`src/rtl/call_return_unit.sv`:
```
// call_return_unit: sequences CALL (push return PC) and RET (pop return PC)
// against a downward-growing stack whose pointer block addresses a
// synchronous-read stack RAM. Optional overflow/underflow guard and depth
// counter are enabled by defining CRU_GUARD_EN.
module call_return_unit #(
    parameter int ADDR_WIDTH = 8,
    parameter int DATA_WIDTH = 8
) (
    input  logic                  clk,
    input  logic                  rst_n,
    input  logic                  call_valid,
    input  logic [DATA_WIDTH-1:0] call_pc,
    input  logic                  ret_valid,
    output logic                  ready,
    output logic                  done,
    output logic                  err,
    output logic [DATA_WIDTH-1:0] ret_pc,
    output logic [ADDR_WIDTH:0]   depth,
    output logic                  sp_push,
    output logic                  sp_pop,
    output logic                  ram_we,
    output logic [DATA_WIDTH-1:0] ram_wdata,
    input  logic [DATA_WIDTH-1:0] ram_rdata
);

    typedef enum logic [2:0] {
        IDLE,
        PUSH,
        POP,
        CAPT,
        FIN
    } state_t;

    state_t state;

`ifdef CRU_GUARD_EN
    localparam logic [ADDR_WIDTH:0] DEPTH_MAX = {1'b1, {ADDR_WIDTH{1'b0}}};

    logic [ADDR_WIDTH:0] depth_q;
    logic                err_q;
    logic                full;
    logic                empty;

    assign full  = (depth_q == DEPTH_MAX);
    assign empty = (depth_q == '0);
    assign depth = depth_q;
    assign err   = err_q;
`else
    assign depth = '0;
    assign err   = 1'b0;
`endif

    // Control FSM; every output is a register set on the transition into the
    // state that owns it, so strobes appear exactly one cycle after accept.
    always_ff @(posedge clk or negedge rst_n) begin
        if (!rst_n) begin
            state     <= IDLE;
            ready     <= 1'b1;
            done      <= 1'b0;
            ret_pc    <= '0;
            sp_push   <= 1'b0;
            sp_pop    <= 1'b0;
            ram_we    <= 1'b0;
            ram_wdata <= '0;
`ifdef CRU_GUARD_EN
            depth_q   <= '0;
            err_q     <= 1'b0;
`endif
        end else begin
            done    <= 1'b0;
            sp_push <= 1'b0;
            sp_pop  <= 1'b0;
            ram_we  <= 1'b0;
`ifdef CRU_GUARD_EN
            err_q   <= 1'b0;
`endif
            case (state)
                IDLE: begin
                    // CALL wins over a simultaneous RET; RET stays pending.
                    if (call_valid) begin
                        ready <= 1'b0;
`ifdef CRU_GUARD_EN
                        if (full) begin
                            state <= FIN;
                            done  <= 1'b1;
                            err_q <= 1'b1;
                        end else begin
                            state     <= PUSH;
                            sp_push   <= 1'b1;
                            ram_we    <= 1'b1;
                            ram_wdata <= call_pc;
                        end
`else
                        state     <= PUSH;
                        sp_push   <= 1'b1;
                        ram_we    <= 1'b1;
                        ram_wdata <= call_pc;
`endif
                    end else if (ret_valid) begin
                        ready <= 1'b0;
`ifdef CRU_GUARD_EN
                        if (empty) begin
                            state <= FIN;
                            done  <= 1'b1;
                            err_q <= 1'b1;
                        end else begin
                            state  <= POP;
                            sp_pop <= 1'b1;
                        end
`else
                        state  <= POP;
                        sp_pop <= 1'b1;
`endif
                    end
                end
                PUSH: begin
                    ram_wdata <= '0;
                    done      <= 1'b1;
                    state     <= FIN;
`ifdef CRU_GUARD_EN
                    depth_q   <= depth_q + 1'b1;
`endif
                end
                POP: begin
                    state <= CAPT;
`ifdef CRU_GUARD_EN
                    depth_q <= depth_q - 1'b1;
`endif
                end
                CAPT: begin
                    // RAM data for the pop address is valid in this cycle.
                    ret_pc <= ram_rdata;
                    done   <= 1'b1;
                    state  <= FIN;
                end
                FIN: begin
                    ready <= 1'b1;
                    state <= IDLE;
                end
                default: begin
                    ready <= 1'b1;
                    state <= IDLE;
                end
            endcase
        end
    end

endmodule

```
`config.mk`:
```
export PLATFORM = ihp-sg13g2
export DESIGN_NAME = call_return_unit
export DESIGN_NICKNAME = d
export VERILOG_FILES = /design/src/rtl/call_return_unit.sv
export SDC_FILE = /design/constraint.sdc
export NUM_CORES = 1
export LEC_CHECK = 0
export BUFFER_PORTS_ARGS = -buffer_cell sg13g2_buf_1
export CAP_MARGIN = 5
export CORE_MARGIN = 18
export CORE_UTILIZATION = 43
export CTS_BUF_LIST = sg13g2_buf_2
export DETAILED_ROUTE_END_ITERATION = 12
export GPL_TIMING_DRIVEN = 0
export PLACE_DENSITY_LB_ADDON = 0.1
export SYNTH_ARGS = -nofsm -noshare
export SYNTH_HDL_FRONTEND = slang
export SYNTH_SLANG_ARGS = --single-unit
```
`constraint.sdc`:
```
create_clock -name clk -period 0.8 [get_ports clk]
set_input_delay 0.04 -clock clk [delete_from_list [all_inputs] [get_ports clk]]
set_output_delay 0.04 -clock clk [all_outputs]
set_load 0.005 [all_outputs]
```
==> results of run 1 <==
## cell families (layout without fill, tap and decap cells)
family	count (synthesis)	count (layout)	share of synthesized area (%)
flip-flops	23	23	65.6
other	1	10	0.422
AND/OR/NAND/NOR	22	22	12.4
multiplexers	8	8	8.45
AO/OA/AOI/OAI	10	10	5.28
buffers and inverters	21	90	7.92
## where the power goes
group,switching (mW),internal [mW]
clock,0.228,0.129
combinational,0.527,0.631
sequential,0.167,2.31
total,0.922,3.07
## flip-flops by register name, indices dropped and copies added (netlist names)
name	cells
ram_we	1
ret_pc	8
state	3
ram_wdata	8
ready	1
done	1
sp_pop	1
## metal layers
layer | share of wire (%) | up-vias | routed length (um)
Metal1 | - | 433 | -
Metal2 | 56 | 318 | 1980
Metal3 | 44 | 2 | 1580
Metal4 | 0.31 | 0 | 11
Metal5 | 0 | - | 0
## through the flow
stage	util [%]	cell area, um2	instances	hold WS, ps	worst slack [ps]
6_report	62.4	2370	163	5.81	34.4
3_5_place_dp	55.7	2120	140	211	-105
4_1_cts	58.8	2240	150	3.15	7.61
3_3_place_gp	54.5	2070	134	204	-56.4
2_1_floorplan	-	1780	94	137	35.7
5_1_grt	62.4	2370	163	0.964	-17.2
## cells in the mapped netlist, drive strengths merged
master,n
o21ai,9
and2,2
tielo,1
dfrbpq,23
nor2,4
nand3,8
mux2,8
a21oi,1
buf,12
nand2,1
inv,9
nor3,4
nor2b,3
## cell type report
| type | count | area share (%) |
|---|---|---|
| clock buffers | 5 | 1.91 |
| repair buffers | 63 | 22.4 |
| flip-flops and latches | 23 | 47.7 |
| clock inverters | 1 | 0.230 |
| plain buffers | 12 | 3.67 |
| inverters | 9 | 2.07 |
| tie cells | 10 | 3.06 |
| multi-input cells | 40 | 18.9 |
## worst min-delay path: cells and delay by family
kind,cells,cell delay [ps]
buf+inv,1,50
compound gates,1,40
simple gates,1,40
## path summary, 6_finish.rpt
| check | slack [ps] | startpoint | endpoint | depth (start not counted) |
|---|---|---|---|---|
| max | 30 | state[0] | ram_wdata[3] | 5 |
| min | 6 | call_pc[1] | ram_wdata[1] | 3 |
| max reg2reg | 30 | state[0] | ram_wdata[3] | 5 |
| min reg2reg | 300 | state[2] | state[0] | 1 |
| max in group asynchronous | 330 | rst_n | ret_pc[3] | 3 |
| min in group asynchronous | 170 | rst_n | ram_wdata[5] | 2 |
## repair_timing
action                     4_1_cts  5_1_grt
gates resized for setup          6        1
setup endpoints to repair       18       16
setup buffers                    3        9
pin swaps                        1        2
hold buffers                     1        4
hold endpoints to repair         1        4
==> flow_summary.toml, run 1 <==
[sta]
fin_setup_tns_ps = 0
slew_headroom_pct = 91.0
drv_fanout = 0
hold_viol = 0
worst_pin_slew_ps = 227
maxClockFrequency_mhz = 1310
finalSetupViolations = 0
clock_skew_ps = 2.53
fin_crit_ps = 766
fin_crit_sh_pct = 95.7
slew_viol_final = 0

[yosys]
ys_warn_count = 1
synth_area_leaders = "dfrbpq_1 66%, mux2_1 8.4%, buf_1 5.1%"
post-synth-top-area-cell = "dfrbpq_1"
ys_seq_elements = 23
avgSynthCellArea_um2 = 20.2
seq_area_frac_synth_pct = 65.6
synth.distinct_cells = 15
synth_top_area_share_pct = 65.6
netlist_area_mm2 = 0.00172
syn_inst = 85

[clock_network]
clk_latency_ps = 200
path_clk_slew_ps = 60
htreeDepth = 2
cts_tree = "done"
root_buffer = "buf_2"
clockBufferDepth = 2
numCtsBuffers = 5
clock-sinks = 23

[cells_and_area]
multiInputGateArea_um2 = 448
antennaDiodeCount = 0
syn_to_final_growth_pct = 38.0
drive_gt1_share_pct = 10.4
nFillCells = 192
fin_nets = 184
ff_latch_area_mm2 = 0.00113
final_common_cell = "buf_1"
final_cell_mix = "65 x buf_1, 20 x dfrbpq_1, 10 x inv_1, 10 x tielo, 9 x o21ai_1"

[grt]
grt-ovfl-total = 0
gr-usage-all-layers_pct = 5.31
grt_pass1_vias = 829
grtUsagemetal2_pct = 13.6
grt_pass1_wl_um = 5410
grt_max_degree = 9
gr-usage-metal3_pct = 8.32
metal4_usage_pct = 0
top_usage_layer = "Metal2"
antenna_found_initial = 0

[worst_setup_path]
required_ps = 890
worstPathArrival_ps = 850
crit_family = "flip-flops"
crit_fanout = 4
cp-end-kind = "flip-flop"
cp-start-kind = "flip-flop"
slowest_stage = "dfrbpq_2"
crit_type = "flip-flop to flip-flop"
crit_buf_inv = 2
critPathMaxStageDelay_ps = 220
path_cells = "buf_1 -> nor2_1 -> nor3_2 -> buf_2 -> o21ai_1"

[die]
dieHeight_um = 99.2
initial_utilization_pct = 45.2
num_rows = 16
n_tap_cell = 0
boundaryPins = 51
die-area_mm2 = 0.00984
core-area_mm2 = 0.00380
die_x_um = 99.2

[flow_run]
cap_violations = 0

[power_and_ir_drop]
ir_drop_v = 0.0116
p_leak_nw = 104
power_mw = 3.99
powerDensity_mw_per_mm2 = 1680

[routing]
drt_pass1_iterations = 4
ant_nets = 0
wire_per_inst_um = 21.9
drc_errors = 0
routed-via-count = 753
post_drt_via_cell_ratio = 4.62
finalWirelength_um = 3570
drt_iter0_drc = 59

[outcome]
status = "completed"

[placed_design]
port_buffers = 40
hpwl_um = 2740
globalplace.congestion = 0.496

[min_path]
hp-class = "input port to flip-flop"
No activity file was read; power rests on OpenSTA's default activity.
==> run 2: changes to the inputs <==
PLACE_DENSITY_LB_ADDON = 0.2   (was 0.1)
==> run 2 against run 1 <==
Effect of this change:
- sequential cell count unchanged
- highest routed layer unchanged
- utilization about the same
- die area unchanged
- fmax up 1.8%
==> flow_summary.toml, run 2 (same netlist as run 1, synthesis figures left out) <==
[sta]
layout_setup_ws_ps = 47.7
clock_skew_ps = 6.78
finalSetupViolations = 0
slew_headroom_pct = 88.8
drv_fanout = 0
hold_viol = 0
slew_viol_final = 0
worst_pin_slew_ps = 281
maxClockFrequency_mhz = 1330
fin_crit_ps = 752
fin_crit_sh_pct = 94.0

[worst_setup_path]
regToRegStartpoint = "state[0]"
required_ps = 880
crit_type = "flip-flop to flip-flop"
worstPathArrival_ps = 830
worst-r2r-cell-count = 4
cp-end-kind = "flip-flop"
crit_fanout = 8
r2r_slack_ps = 50
cp-start-kind = "flip-flop"
r2r-end = "ret_pc[2]"

[min_path]
holdCritStartpoint = "call_pc[1]"
min_to = "ram_wdata[1]"
holdPathStages = 3
hp-class = "input port to flip-flop"

[power_and_ir_drop]
combPwrFrac_pct = 27.9
p_switching_mw = 0.909
powerDensity_mw_per_mm2 = 1670
switching_share_pct = 23.0
p_int_mw = 3.05
clockPowerShare_pct = 9.1
ir_drop_v = 0.0126
p_seq_share_pct = 63.0
p_leak_nw = 100

[clock_network]
htreeDepth = 2
clock-sinks = 23
clk_latency_ps = 200
clockBufferDepth = 2
cts_tree = "done"
root_buffer = "buf_2"
path_clk_slew_ps = 70
numCtsBuffers = 5

[placed_design]
pre_cts_slack_ps = -81.4
port_buffers = 40
hpwl_um = 2800
globalplace.congestion = 0.508
dpl_cell_area_mm2 = 0.00212

[cells_and_area]
fin_nets = 182
final_common_cell = "buf_1"
ff_latch_area_mm2 = 0.00113
antennaDiodeCount = 0
nFillCells = 213
final_cell_mix = "65 x buf_1, 20 x dfrbpq_1, 10 x inv_1, 10 x tielo, 9 x o21ai_1"
syn_to_final_growth_pct = 37.9
drive_gt1_share_pct = 8.70
multiInputGateArea_um2 = 448
fin_area_mm2 = 0.00237
largest_registers = "ram_wdata x8, ret_pc x8, state x3"

[die]
initial_utilization_pct = 45.2
n_tap_cell = 0
num_rows = 16
boundaryPins = 51
dieHeight_um = 99.2
die_x_um = 99.2
die-area_mm2 = 0.00984
core-area_mm2 = 0.00380

[routing]
finalWirelength_um = 3640
drt_pass1_iterations = 4
post_drt_via_cell_ratio = 4.78
drc_errors = 0
drt_iter0_drc = 36
wire_per_inst_um = 22.6
routed-via-count = 769
ant_nets = 0

[grt]
grt-ovfl-total = 0
grt_pass1_vias = 806
antenna_found_initial = 0
grt_pass1_wl_um = 5330
grt_max_degree = 9
gr-usage-all-layers_pct = 5.42

[outcome]
status = "completed"

[flow_run]
cap_violations = 0
## run 2: layout make-up
cell class / count / area share [%]
buffer: 12 / 3.68
clock buffer: 5 / 1.91
clock inverter: 1 / 0.230
inverter: 9 / 2.07
multi-input combinational: 40 / 18.9
sequential: 23 / 47.8
tie: 10 / 3.06
timing repair buffer: 61 / 22.4
## run 2: power groups by stage
stage,Combinational (mW),Clock [mW],Sequential [mW]
after global placement,0.889,0,2.51
after detailed placement,0.921,0,2.54
final,1.10,0.359,2.49
after global routing,1.26,0.418,2.54
after CTS,0.987,0.370,2.52
after floorplan,0.480,0,2.52
## run 2: layer usage
metal	wire length [um]	vias to the layer above	GRT usage, %
Metal1	-	431	-
Metal4	20	0	0
Metal2	2090	333	15.1
Metal5	0	-	0
Metal3	1530	5	7.55
## run 2: per-stage QoR
| step | power (mW) | hold WS [ps] | TNS, ps | std cells | util (%) |
|---|---|---|---|---|---|
| floorplan | 3.00 | 137 | 0 | 94 | - |
| global placement | 3.40 | 204 | -649 | 134 | 54.5 |
| detailed placement | 3.46 | 211 | -838 | 140 | 55.7 |
| CTS | 3.87 | 0.481 | 0 | 149 | 58.8 |
| global route | 4.21 | 3.58 | -10.0 | 161 | 62.3 |
| finish | 3.96 | 8.16 | 0 | 161 | 62.3 |
## run 2: worst max-delay path by stage
stage                     startpoint  slack [ps]            to
final                       state[0]          50     ret_pc[2]
after global routing        state[0]          -8  ram_wdata[2]
after CTS                   state[2]         0.4  ram_wdata[0]
after detailed placement    state[2]         -80  ram_wdata[2]
after global placement      state[2]         -50  ram_wdata[0]
after floorplan             state[0]          40     ret_pc[0]
## run 2: worst max-delay path, stage by stage, from the launching register on
cell,delay (ps)
dfrbpq_2,220
nor2b_2,120
nand2_2,70
buf_8,90
mux2_1,130
## run 2: what timing repair did
item | 4_1_cts | 5_1_grt
setup buffers | 1 | 8
hold buffers | 2 | 4
endpoints found under the setup margin | 16 | 16
endpoints found under the hold margin | 2 | 4
gates resized for setup | 5 | 1
pin swaps | 0 | 2
